File: config.mk
export PLATFORM = ihp-sg13g2
export DESIGN_NAME = buff_uart_frame_ctrl
export DESIGN_NICKNAME = d
export VERILOG_FILES = /design/src/rtl/buff_uart_frame_ctrl.sv
export SDC_FILE = /design/constraint.sdc
export NUM_CORES = 1
export LEC_CHECK = 0
export ABC_CLOCK_PERIOD_IN_PS = 1300
export BUFFER_PORTS_ARGS = -buffer_cell sg13g2_buf_2
export CORE_ASPECT_RATIO = 1.25
export CORE_MARGIN = 18
export CORE_UTILIZATION = 30
export DETAILED_ROUTE_END_ITERATION = 16
export PLACE_DENSITY = 0.55
export SYNTH_ARGS = -nofsm -noshare
export SYNTH_HDL_FRONTEND = slang
export SYNTH_SLANG_ARGS = --single-unit
File: constraint.sdc
create_clock -name clock -period 1.3 [get_ports clock]
set_input_delay 0.13 -clock clock [delete_from_list [all_inputs] [get_ports clock]]
set_output_delay 0.13 -clock clock [all_outputs]
set_load 0.005 [all_outputs]
File: src/rtl/buff_uart_frame_ctrl.sv
// rtl/buff_uart_frame_ctrl.sv - register-port master that polls buff_uart, parses RX frames and answers ACK/NAK
//
// Polls the UART status register and pops RX bytes one at a time into a frame
// parser. The frame format is: sync 0xA5, length, payload, checksum. The
// length, payload and checksum bytes must sum to 0 mod 256. Payload bytes are
// forwarded on a valid/ready stream. When a frame ends, an ACK (0x06) or NAK
// (0x15) byte is queued and written to the UART TX register.
//
// Ports:
//   clock, resetn        clock and asynchronous active-low reset
//   active_address       register address presented with a strobe (0 otherwise)
//   read_enable          one-cycle read strobe; bus_rdata is valid the next cycle
//   write_enable         one-cycle write strobe carrying bus_wdata
//   bus_wdata            write data (ACK/NAK byte)
//   bus_rdata            read data returned by the UART
//   out_data/out_valid   payload byte stream, held until out_ready
//   out_ready            downstream accept
//   frame_done/frame_ok  one-cycle frame-end pulse, frame_ok = checksum good
//   busy                 parser is inside a frame
module buff_uart_frame_ctrl #(
  parameter int width          = 8,
  parameter int address_width  = 4,
  parameter int rx_address     = 3,
  parameter int tx_address     = 4,
  parameter int status_address = 5,
  parameter int max_len        = 32
) (
  input  logic                     clock,
  input  logic                     resetn,
  output logic [address_width-1:0] active_address,
  output logic                     read_enable,
  output logic                     write_enable,
  output logic [width-1:0]         bus_wdata,
  input  logic [width-1:0]         bus_rdata,
  output logic [width-1:0]         out_data,
  output logic                     out_valid,
  input  logic                     out_ready,
  output logic                     frame_done,
  output logic                     frame_ok,
  output logic                     busy
);

  localparam logic [width-1:0]         sync_byte = width'(8'hA5);
  localparam logic [width-1:0]         ack_byte  = width'(8'h06);
  localparam logic [width-1:0]         nak_byte  = width'(8'h15);
  localparam logic [width-1:0]         len_limit = width'(max_len);
  localparam logic [address_width-1:0] rx_addr   = address_width'(rx_address);
  localparam logic [address_width-1:0] tx_addr   = address_width'(tx_address);
  localparam logic [address_width-1:0] stat_addr = address_width'(status_address);

  typedef enum logic [2:0] {
    BUS_POLL, BUS_STAT, BUS_POP, BUS_BYTE, BUS_WRITE
  } bus_state_t;

  typedef enum logic [1:0] {
    P_HUNT, P_LEN, P_PAYLOAD, P_CHK
  } parse_state_t;

  bus_state_t   bus_state, bus_next;
  parse_state_t parse_state, parse_next;

  // Holds off the first status read for one cycle so every bus output is
  // 0 while the block comes out of reset.
  logic             armed;
  logic             pending;
  logic             pending_ack;
  logic [width-1:0] remaining;
  logic [width-1:0] sum;
  logic [width-1:0] chk_total;
  logic             byte_step;

  assign byte_step = (bus_state == BUS_BYTE);
  assign chk_total = sum + bus_rdata;

  // State registers for both the bus FSM and the parser FSM.
  always_ff @(posedge clock or negedge resetn) begin
    if (!resetn) begin
      bus_state   <= BUS_POLL;
      parse_state <= P_HUNT;
    end else begin
      bus_state   <= bus_next;
      parse_state <= parse_next;
    end
  end

  // Next-state logic.
  always_comb begin
    bus_next = bus_state;
    case (bus_state)
      BUS_POLL:  if (armed) bus_next = BUS_STAT;
      BUS_STAT: begin
        // A queued response wins over RX, and no RX byte is taken while one
        // is queued, so a second response can never pile up behind it.
        if (pending && !bus_rdata[1])
          bus_next = BUS_WRITE;
        else if (bus_rdata[0] && !out_valid && !pending)
          bus_next = BUS_POP;
        else
          bus_next = BUS_POLL;
      end
      BUS_POP:   bus_next = BUS_BYTE;
      BUS_BYTE:  bus_next = BUS_POLL;
      BUS_WRITE: bus_next = BUS_POLL;
      default:   bus_next = BUS_POLL;
    endcase

    parse_next = parse_state;
    if (byte_step) begin
      case (parse_state)
        P_HUNT:    if (bus_rdata == sync_byte) parse_next = P_LEN;
        P_LEN: begin
          if (bus_rdata > len_limit)   parse_next = P_HUNT;
          else if (bus_rdata == '0)    parse_next = P_CHK;
          else                         parse_next = P_PAYLOAD;
        end
        P_PAYLOAD: if (remaining == width'(1)) parse_next = P_CHK;
        P_CHK:     parse_next = P_HUNT;
        default:   parse_next = P_HUNT;
      endcase
    end
  end

  // Bus strobes and status outputs.
  always_comb begin
    read_enable    = 1'b0;
    write_enable   = 1'b0;
    active_address = '0;
    bus_wdata      = '0;
    case (bus_state)
      BUS_POLL: begin
        read_enable    = armed;
        active_address = armed ? stat_addr : '0;
      end
      BUS_POP: begin
        read_enable    = 1'b1;
        active_address = rx_addr;
      end
      BUS_WRITE: begin
        write_enable   = 1'b1;
        active_address = tx_addr;
        bus_wdata      = pending_ack ? ack_byte : nak_byte;
      end
      default: ;
    endcase
    busy = (parse_state != P_HUNT);
  end

  // Parser datapath, payload stream and response bookkeeping.
  always_ff @(posedge clock or negedge resetn) begin
    if (!resetn) begin
      armed       <= 1'b0;
      pending     <= 1'b0;
      pending_ack <= 1'b0;
      remaining   <= '0;
      sum         <= '0;
      out_data    <= '0;
      out_valid   <= 1'b0;
      frame_done  <= 1'b0;
      frame_ok    <= 1'b0;
    end else begin
      armed      <= 1'b1;
      frame_done <= 1'b0;
      frame_ok   <= 1'b0;

      if (out_valid && out_ready) out_valid <= 1'b0;

      if (bus_state == BUS_WRITE) pending <= 1'b0;

      if (byte_step) begin
        case (parse_state)
          P_LEN: begin
            sum       <= bus_rdata;
            remaining <= bus_rdata;
            if (bus_rdata > len_limit) begin
              frame_done  <= 1'b1;
              pending     <= 1'b1;
              pending_ack <= 1'b0;
            end
          end
          P_PAYLOAD: begin
            // A pop is only issued with the stream empty, so this never
            // overwrites an unaccepted byte.
            out_data  <= bus_rdata;
            out_valid <= 1'b1;
            sum       <= sum + bus_rdata;
            remaining <= remaining - width'(1);
          end
          P_CHK: begin
            frame_done  <= 1'b1;
            frame_ok    <= (chk_total == '0);
            pending     <= 1'b1;
            pending_ack <= (chk_total == '0);
          end
          default: ;
        endcase
      end
    end
  end

endmodule

==> results.json, run 1 <==
{
  "end_kind": "flop",
  "cap_violations": 0,
  "r2r_setup_slack_ns": -0.03,
  "clk_latency_ns": 0.23,
  "required_ns": 1.42,
  "tapCellCount": 0,
  "power_leakage_nw": 575,
  "fin_worst_skew_ns": 0.00840,
  "violations": "negative setup slack",
  "num_vias": 2551,
  "drtIter0Drc": 192,
  "path_buf_inv": 2,
  "tritoncts": "done",
  "metal2Wirelength_um": 5470,
  "yosysWarnings": 1,
  "crit_fanout": 6,
  "seq_area_frac_synth_pct": 39.1,
  "metal3WireLength_um": 4290,
  "relSlewSlack_pct": 88.5,
  "rsz0062_at_grt": "yes",
  "r2r_start": "sum[0]",
  "drv_fanout": 0,
  "ir_drop_uv": 5640,
  "hold_buffers": 0,
  "fin_crit_sh_pct": 102,
  "cts_buffers": 9,
  "cts-root-buf": "buf_4",
  "crit_path_top_delay_cell": "dfrbpq_2",
  "antenna_found_initial": 0,
  "finalSetupViolCount": 6,
  "ios": 37,
  "setup_ws_ns": -0.0291,
  "hpwl_um": 7940,
  "holdWs_ns": 0.0358,
  "slew_violations": 0,
  "outcome": "finished, violations left",
  "port_buffers": 31,
  "final_core_util_pct": 36.7,
  "area_growth_pct": 19.0,
  "p_per_area_nw_per_um2": 565,
  "hold_end": "out_valid",
  "hold_start": "out_ready",
  "worstMarginPinSlew_ns": 0.287,
  "critPathKind": "flop to flop",
  "path_cells": "a21o_1, a221oi_1, buf_2, buf_1, o21ai_1, o21ai_1, mux2_1, and4_1, a21o_1",
  "start_kind": "flop",
  "grt_pass1_wl_um": 15900,
  "grt_usage_pct": 5.75,
  "wl_um": 10200,
  "grt_remaining_overflow": 0,
  "fin_setup_tns_ns": -0.104,
  "drt_first_pass_iters": 4,
  "grt_start_max_net_pins": 9,
  "ys_seq_elements": 35,
  "nNetsFinal": 422,
  "netlist_area_um2": 4390,
  "clockBufferDepth": 2,
  "place_congestion": 0.468,
  "cp_top_family": "compound AO/OA/AOI/OAI gates",
  "wire_per_inst_um": 24.5,
  "drc": 0,
  "fmax_mhz": 752,
  "postRouteAntennaNets": 0,
  "synth.avg_cell_area_um2": 14.0,
  "die_area_um2": 24700,
  "synth_cells": 313,
  "cts_sinks": 35,
  "min_period_ns": 1.33,
  "fp.dieH_um": 171,
  "metal4_length_um": 424,
  "drive_above_1_share_pct": 14.9,
  "ys_types": 34,
  "grt_pass1_vias": 2502,
  "start_util_pct": 30.9,
  "rr_worst_depth": 9,
  "cts.clk_slew.worst_paths_ns": 0.04,
  "synth_flop_cell": "dfrbpq_1",
  "cp.arrival_ns": 1.44,
  "hold_class": "input port to flop",
  "power.total_w": 0.00295,
  "holdPathStages": 2,
  "hold_viol": 0,
  "r2r_end": "pending_ack",
  "core_um2": 14200,
  "antennaDiodeCount": 0,
  "critical_path.max_stage_delay_ns": 0.19,
  "vias_per_cell": 6.13,
  "core.rowCount": 35,
  "ctsHtreeMaxLevel": 3,
  "die_x_um": 144
}
[cell type report]
| cell class | count | area (um^2) |
|---|---|---|
| tie cells | 6 | 43.5 |
| flip-flops and latches | 35 | 1720 |
| inverters | 18 | 98.0 |
| clock inverters | 5 | 27.2 |
| clock buffers | 11 | 145 |
| fillers | 971 | 9000 |
| repair buffers | 114 | 914 |
| multi-input cells | 227 | 2280 |
[metrics by stage]
| stage | cells | instance area (um^2) | setup slack [ns] |
|---|---|---|---|
| after global placement | 388 | 4950 | -0.0133 |
| final | 416 | 5230 | -0.0291 |
| after floorplan | 317 | 4450 | -0.0415 |
| after CTS | 407 | 5150 | -0.0246 |
| after global routing | 416 | 5230 | -0.122 |
| after detailed placement | 388 | 4950 | -0.0475 |
[cells in the mapped netlist (5+ instances only)]
master | number | area share (%)
o21ai_1 | 37 | 7.6
dfrbpq_1 | 35 | 39
nor2_1 | 31 | 5.1
buf_1 | 26 | 4.3
nand2_1 | 21 | 3.5
a21oi_1 | 20 | 4.1
nor3_1 | 20 | 4.1
a22oi_1 | 19 | 4.7
inv_1 | 18 | 2.2
a21o_1 | 9 | 2.6
nor4_1 | 9 | 2.2
a221oi_1 | 7 | 2.3
and2_1 | 6 | 1.2
mux2_1 | 6 | 2.5
nand3_1 | 6 | 1.2
or3_1 | 5 | 1.4
[per-layer routing]
metal   global-route usage [%]  vias to the layer above  part of all wire [%]
Metal5                       0                        -                     0
Metal4                  0.0384                        0                   4.2
Metal3                    8.43                       66                    42
Metal2                    15.6                     1149                    54
Metal1                       -                     1336                     -
[placed cells by master, fill, tap and decap left out, types with 3 or more instances in the layout]
cell type  instances
or3_1              5
mux2_1             6
nand3_1            6
dfrbpq_2           3
a21oi_1           19
xnor2_1            4
nor3_1            20
tielo              5
nor2_1            31
nand3b_1           3
nand2_1           21
o21ai_1           37
buf_1             71
inv_1             23
xor2_1             4
and2_1             6
a21o_1             9
a221oi_1           7
or2_1              3
buf_2             44
buf_4             10
and3_1             4
a22oi_1           19
nand4_1            3
nor4_1             9
dfrbpq_1          32
[logic make-up (layout without fill, tap and decap cells)]
group                     after synthesis  in the layout  share of synthesized area [%]
AOI/OAI and AO/OA                      92             92                           21.4
xor gates and xnor gates                8              8                           2.65
buffers and inverters                  49            148                           8.89
DFF                                    35             35                           39.1
muxes                                   7              7                           2.93
other                                   2              6                          0.331
and+or+nand+nor                       120            120                           24.8
[state kept, by name, indices dropped and copies added (netlist names)]
register,count
frame_done,1
pending_ack,1
armed,1
out_valid,1
parse_state,2
sum,8
out_data,8
frame_ok,1
bus_state,3
pending,1
remaining,8
[worst max path at each step]
stage                             from           to  cells after the start
after detailed placement  bus_rdata[0]       sum[7]                      9
after floorplan           bus_rdata[0]       sum[7]                      8
after CTS                       sum[0]       sum[7]                      8
after global routing            sum[0]       sum[7]                      8
after global placement    bus_rdata[0]       sum[7]                      9
final                           sum[0]  pending_ack                      9
[what timing repair did]
item | 4_1_cts | 5_1_grt
setup buffers | 3 | 10
gates resized for setup | 3 | 3
pin swaps | 8 | 15
setup endpoints to repair | 4 | 9
cloned | 0 | 0
[power breakdown]
group	switching [W]	internal [W]
Sequential	0.0000752	0.00165
Combinational	0.000345	0.000309
Clock	0.000290	0.000283
No activity file was read; power rests on OpenSTA's default activity.
==> inputs of run 2 (changes only) <==
--- a/config.mk
+++ b/config.mk
@@ -5,13 +5,14 @@
 export SDC_FILE = /design/constraint.sdc
 export NUM_CORES = 1
 export LEC_CHECK = 0
+export ABC_AREA = 1
 export ABC_CLOCK_PERIOD_IN_PS = 1300
 export BUFFER_PORTS_ARGS = -buffer_cell sg13g2_buf_2
 export CORE_ASPECT_RATIO = 1.25
 export CORE_MARGIN = 18
 export CORE_UTILIZATION = 30
 export DETAILED_ROUTE_END_ITERATION = 16
-export PLACE_DENSITY = 0.55
+export PLACE_DENSITY = 0.56
 export SYNTH_ARGS = -nofsm -noshare
 export SYNTH_HDL_FRONTEND = slang
 export SYNTH_SLANG_ARGS = --single-unit
==> run 2 against run 1 <==
Against the previous run:
- the flow now finishes without violations
- sequential power grew 29%
- highest routed layer unchanged
- first-iteration DRC count decreased by 34%
- core utilization decreased by 0.34 points
- die area is 15% lower
- non-clock buffer count is 60 lower
- global-route usage down 0.78 points
- sequential cell count did not move
- synthesized area fell by 19%
- maximum frequency is 10% higher
- critical path type unchanged
- critical path depth increased by 3
==> results.json, run 2 <==
{
  "drtIter0Drc": 126,
  "power_leakage_nw": 460,
  "tapCellCount": 0,
  "wire_per_inst_um": 23.7,
  "yosysTopAreaCell": "dfrbpq_1",
  "hold_end": "out_valid",
  "nFillCells": 780,
  "cts.clk_slew.worst_paths_ns": 0.04,
  "drv_fanout": 0,
  "min_period_ns": 1.21,
  "path_cells": "inv_4, nand2_2, a21oi_2, nand2_2, nand3_1, nand2_2, nand2_2, nand2_2, xor2_1, nor2_2, nor2b_2, and3_1",
  "comb_power_share_pct": 34.2,
  "synthTopCellsByCount": "37 x inv_1, 35 x dfrbpq_1, 31 x nand2_1",
  "hold_start": "out_ready",
  "seq_area_frac_synth_pct": 48.2,
  "required_ns": 1.41,
  "crit_path_top_delay_cell": "dfrbpq_2",
  "critical_path.max_stage_delay_ns": 0.20,
  "crit_top_cell": "nand2_2",
  "ys_seq_elements": 35,
  "reg_top3": "out_data x8, remaining x8, sum x8",
  "fp.dieH_um": 158,
  "worstMarginPinSlew_ns": 0.242,
  "drc": 0,
  "hold_viol": 0,
  "start_kind": "flop",
  "core_um2": 11400,
  "start_util_pct": 31.3,
  "power.share.clock_pct": 12.6,
  "ir_drop_uv": 9060,
  "final_area_um2": 4140,
  "die_x_um": 133,
  "ios": 37,
  "nNetsFinal": 309,
  "cts-root-buf": "buf_4",
  "critPathKind": "flop to flop",
  "num_vias": 1659,
  "end_kind": "flop",
  "r2r_setup_slack_ns": 0.09,
  "vias_per_cell": 5.51,
  "postRouteAntennaNets": 0,
  "antenna_found_initial": 0,
  "holdPathStages": 2,
  "synth.avg_cell_area_um2": 14.7,
  "placed_area_um2": 3930,
  "slew_violations": 0,
  "hpwl_um": 5730,
  "synth_cells": 242,
  "cap_violations": 0,
  "pwr-share-seq_pct": 53.1,
  "fin_worst_skew_ns": 0.00493,
  "layout_common_cells": "42 x inv_1, 33 x dfrbpq_1, 33 x buf_2, 29 x nand2_1, 20 x buf_1",
  "ys_types": 29,
  "rr_worst_depth": 12,
  "drive_above_1_share_pct": 23.3,
  "antennaDiodeCount": 0,
  "clockBufferDepth": 2,
  "fin_setup_tns_ns": 0,
  "power.total_w": 0.00421,
  "finalSetupViolCount": 0,
  "fin_crit_sh_pct": 92.9,
  "relSlewSlack_pct": 90.4,
  "area_growth_pct": 16.3,
  "final_core_util_pct": 36.4,
  "synth_flop_cell": "dfrbpq_1",
  "grt_start_max_net_pins": 9,
  "grt_pass1_vias": 1737,
  "synth_most_common_cell": "inv_1",
  "netlist_area_um2": 3550,
  "rsz0062_at_grt": "yes",
  "synth_area_leaders": "dfrbpq_1 48%, nand2_1 6.3%, inv_1 5.7%",
  "hold_class": "input port to flop",
  "power.internal_w": 0.00293,
  "synth_top_area_share_pct": 48.2,
  "cts_buffers": 9,
  "r2r_start": "sum[1]",
  "ctsHtreeMaxLevel": 3,
  "p_per_area_nw_per_um2": 1020,
  "wl_um": 7150,
  "clk_latency_ns": 0.23,
  "place_congestion": 0.480,
  "grt_pass1_wl_um": 11200,
  "netSwitchingPower_w": 0.00129,
  "yosysWarnings": 1,
  "final_common_cell": "inv_1",
  "fmax_mhz": 828,
  "port_buffers": 31,
  "drt_first_pass_iters": 4,
  "grt_usage_pct": 4.96,
  "r2r_end": "frame_ok",
  "crit_fanout": 2,
  "grt_remaining_overflow": 0,
  "cts_sinks": 35,
  "core.rowCount": 31,
  "sw_frac_of_total_pct": 30.5,
  "cp.arrival_ns": 1.32,
  "tritoncts": "done",
  "die_area_um2": 21000,
  "outcome": "finished, final reports clean"
}
[run 2: stage by stage]
step / instances / hold WS (ns) / setup WS, ns
after global placement: 284 / 0.268 / 0.0772
after detailed placement: 284 / 0.275 / 0.0645
after floorplan: 246 / 0.204 / 0.186
after global routing: 301 / 0.0143 / -0.0194
after CTS: 298 / 0.0340 / 0.0606
final: 301 / 0.0402 / 0.0925
[run 2: repair_timing]
| action | CTS | global route |
|---|---|---|
| setup buffers | 0 | 3 |
| resized for setup | 0 | 7 |
| hold buffers | 0 | 0 |
| setup endpoints to repair | 0 | 7 |
[run 2: logic make-up (layout without fill, tap and decap cells)]
group	after synthesis	count (layout)	synth area share [%]
DFF	35	35	48.2
buffers and inverters	53	108	9.24
muxes	4	4	2.04
and+or+nand+nor	87	87	21.4
AOI/OAI and AO/OA	49	49	13.7
other	2	6	0.408
xor gates and xnor gates	12	12	4.90
[run 2: cell type report]
cell class	instances	area [um^2]	area share (%)
Inverter	40	230	5.57
Tie cell	6	43.5	1.05
Timing Repair Buffer	54	468	11.3
Clock buffer	9	131	3.16
Sequential cell	35	1720	41.6
Clock inverter	5	27.2	0.658
Multi-Input combinational cell	152	1520	36.7
[run 2: worst max-delay path by stage]
stage,from,endpoint,cells past startpoint
3_3_place_gp,bus_rdata[1],frame_ok,12
6_report,sum[1],frame_ok,12
4_1_cts,sum[1],sum[6],13
5_1_grt,sum[0],sum[6],13
2_1_floorplan,sum[1],frame_ok,11
3_5_place_dp,bus_rdata[1],frame_ok,12
[run 2: layer usage]
metal / up-vias / global-route usage (%) / routed length, um / share of wire [%]
Metal1: 922 / - / - / -
Metal4: 0 / 0 / 65 / 0.91
Metal3: 14 / 7.59 / 3180 / 44
Metal2: 723 / 13.0 / 3900 / 55
Metal5: - / 0 / 0 / 0
[run 2: worst max-delay path, delay by kind of cell, from the launching register on]
family | cells | cell delay, ns
AO/OA/AOI/OAI | 1 | 0.08
buffers and inverters | 1 | 0.03
AND/OR/NAND/NOR | 9 | 0.67
flip-flops | 1 | 0.20
XOR/XNOR | 1 | 0.12
[run 2: power groups by stage]
| stage | logic (W) | clock network (W) | registers [W] |
|---|---|---|---|
| after floorplan | 0.000973 | 0 | 0.00221 |
| after global placement | 0.00140 | 0 | 0.00224 |
| after detailed placement | 0.00142 | 0 | 0.00225 |
| after CTS | 0.00143 | 0.000550 | 0.00223 |
| after global routing | 0.00166 | 0.000603 | 0.00228 |
| final | 0.00144 | 0.000532 | 0.00224 |
==> inputs of run 3 (changes only) <==
--- a/config.mk
+++ b/config.mk
@@ -12,7 +12,6 @@
 export CORE_MARGIN = 18
 export CORE_UTILIZATION = 30
 export DETAILED_ROUTE_END_ITERATION = 16
-export PLACE_DENSITY = 0.56
 export SYNTH_ARGS = -nofsm -noshare
 export SYNTH_HDL_FRONTEND = slang
 export SYNTH_SLANG_ARGS = --single-unit
==> run 3 against run 2 <==
Against the previous run:
- core utilization is 0.27 points lower
- sequential power hardly changed
- worst setup slack better by 0.0087 ns
- critical endpoint is now pending_ack
==> results.json, run 3 (synthesis results as in run 2) <==
{
  "worstMarginPinSlew_ns": 0.220,
  "hold_end": "out_valid",
  "final_common_cell": "inv_1",
  "reg_top3": "out_data x8, remaining x8, sum x8",
  "ios": 37,
  "cap_violations": 0,
  "vias_per_cell": 5.65,
  "start_kind": "flop",
  "core_um2": 11400,
  "antenna_found_initial": 0,
  "tapCellCount": 0,
  "fp.dieH_um": 158,
  "fin_cells": 299,
  "die_area_um2": 21000,
  "postRouteAntennaNets": 0,
  "die_x_um": 133,
  "finalSetupViolCount": 0,
  "drtIter0Drc": 103,
  "outcome": "finished, final reports clean",
  "p_per_area_nw_per_um2": 1020,
  "cts.clk_slew.worst_paths_ns": 0.04,
  "hold_class": "input port to flop",
  "crit_path_top_delay_cell": "dfrbpq_2",
  "port_buffers": 31,
  "layout_common_cells": "42 x inv_1, 33 x dfrbpq_1, 32 x buf_2, 29 x nand2_1, 19 x buf_1",
  "drive_above_1_share_pct": 22.7,
  "crit_top_cell": "nand2_2",
  "power_leakage_nw": 466,
  "place_ws_ns": 0.0469,
  "end_kind": "flop",
  "place_congestion": 0.484,
  "clk_latency_ns": 0.22,
  "wire_per_inst_um": 22.6,
  "fin_worst_skew_ns": 0.00543,
  "grt_remaining_overflow": 0,
  "critical_path.max_stage_delay_ns": 0.20,
  "critPathKind": "flop to flop",
  "hold_viol": 0,
  "ir_drop_uv": 8860,
  "antennaDiodeCount": 0,
  "grt_pass1_vias": 1750,
  "tritoncts": "done",
  "fmax_mhz": 834,
  "holdPathStages": 2,
  "metal3WireLength_um": 2870,
  "rr_worst_depth": 13,
  "core.rowCount": 31,
  "min_period_ns": 1.20,
  "relSlewSlack_pct": 91.2,
  "ctsHtreeMaxLevel": 3,
  "r2r_setup_slack_ns": 0.10,
  "cts_sinks": 35,
  "start_util_pct": 31.3,
  "path_cells": "inv_4, nand2_2, a21oi_2, nand2_2, nand3_1, nand2_2, nand2_2, nand2_2, xor2_1, nor2_2, nor2b_2, nand3_1, nand2_1",
  "hpwl_um": 5420,
  "grt_start_max_net_pins": 9,
  "cp.arrival_ns": 1.30,
  "crit_fanout": 2,
  "setup_ws_ns": 0.101,
  "metal2Wirelength_um": 3790,
  "cts-root-buf": "buf_4",
  "slew_violations": 0,
  "wl_um": 6760,
  "hold_start": "out_ready",
  "area_growth_pct": 15.5,
  "num_vias": 1689,
  "cts_buffers": 9,
  "required_ns": 1.40,
  "grt_usage_pct": 4.78,
  "final_core_util_pct": 36.1,
  "drv_fanout": 0,
  "rsz0062_at_grt": "yes",
  "drc": 0,
  "drt_first_pass_iters": 4,
  "metal4_length_um": 91,
  "r2r_end": "pending_ack",
  "fin_crit_sh_pct": 92.2,
  "clockBufferDepth": 2,
  "dp_cells": 282,
  "grt_pass1_wl_um": 10900,
  "hold_buffers": 0,
  "r2r_start": "sum[1]",
  "nNetsFinal": 307
}
[run 3: cell type report]
cell class	count	area, um^2
sequential	35	1720
fill	770	7260
multi-input combinational	152	1510
clock buffer	9	131
clock inverter	5	27.2
inverter	40	230
timing repair buffer	52	443
tie	6	43.5
[run 3: timing repair]
action                     4_1_cts  5_1_grt
setup buffers                    0        3
setup endpoints to repair        0       10
resized for setup                0        7
[run 3: per-stage QoR]
stage          area [um^2]  total power, W  hold slack (ns)  TNS, ns
2_1_floorplan         3580         0.00318            0.204        0
6_report              4100         0.00418           0.0466        0
5_1_grt               4100         0.00448           0.0196  -0.0506
3_3_place_gp          3900         0.00360            0.270        0
3_5_place_dp          3900         0.00364            0.273        0
4_1_cts               4060         0.00417           0.0321        0
[run 3: worst max-delay path: cells and delay by family (launching register included)]
family	cells	cell delay, ns
and+or+nand+nor	10	0.68
buffers and inverters	1	0.03
AOI/OAI and AO/OA	1	0.08
DFF	1	0.20
xor gates and xnor gates	1	0.12
[run 3: worst max-delay path by stage]
stage / cells after the start / slack, ns / from / to
2_1_floorplan: 11 / 0.19 / sum[1] / frame_ok
3_3_place_gp: 13 / 0.07 / bus_rdata[1] / pending_ack
3_5_place_dp: 13 / 0.05 / bus_rdata[1] / pending_ack
4_1_cts: 12 / 0.03 / sum[0] / pending_ack
5_1_grt: 12 / -0.04 / sum[1] / pending_ack
6_report: 13 / 0.10 / sum[1] / pending_ack
[run 3: report_power, final]
| part | switching [W] | total [W] | internal [W] |
|---|---|---|---|
| logic | 0.000806 | 0.00142 | 0.000619 |
| clock network | 0.000251 | 0.000517 | 0.000265 |
| registers | 0.000197 | 0.00224 | 0.00204 |
| total | 0.00125 | 0.00418 | 0.00292 |
[run 3: per-layer routing]
| metal | GRT usage, % | share of wire (%) |
|---|---|---|
| Metal5 | 0 | 0.21 |
| Metal4 | 0 | 1.3 |
| Metal3 | 7.43 | 42 |
| Metal2 | 12.3 | 56 |
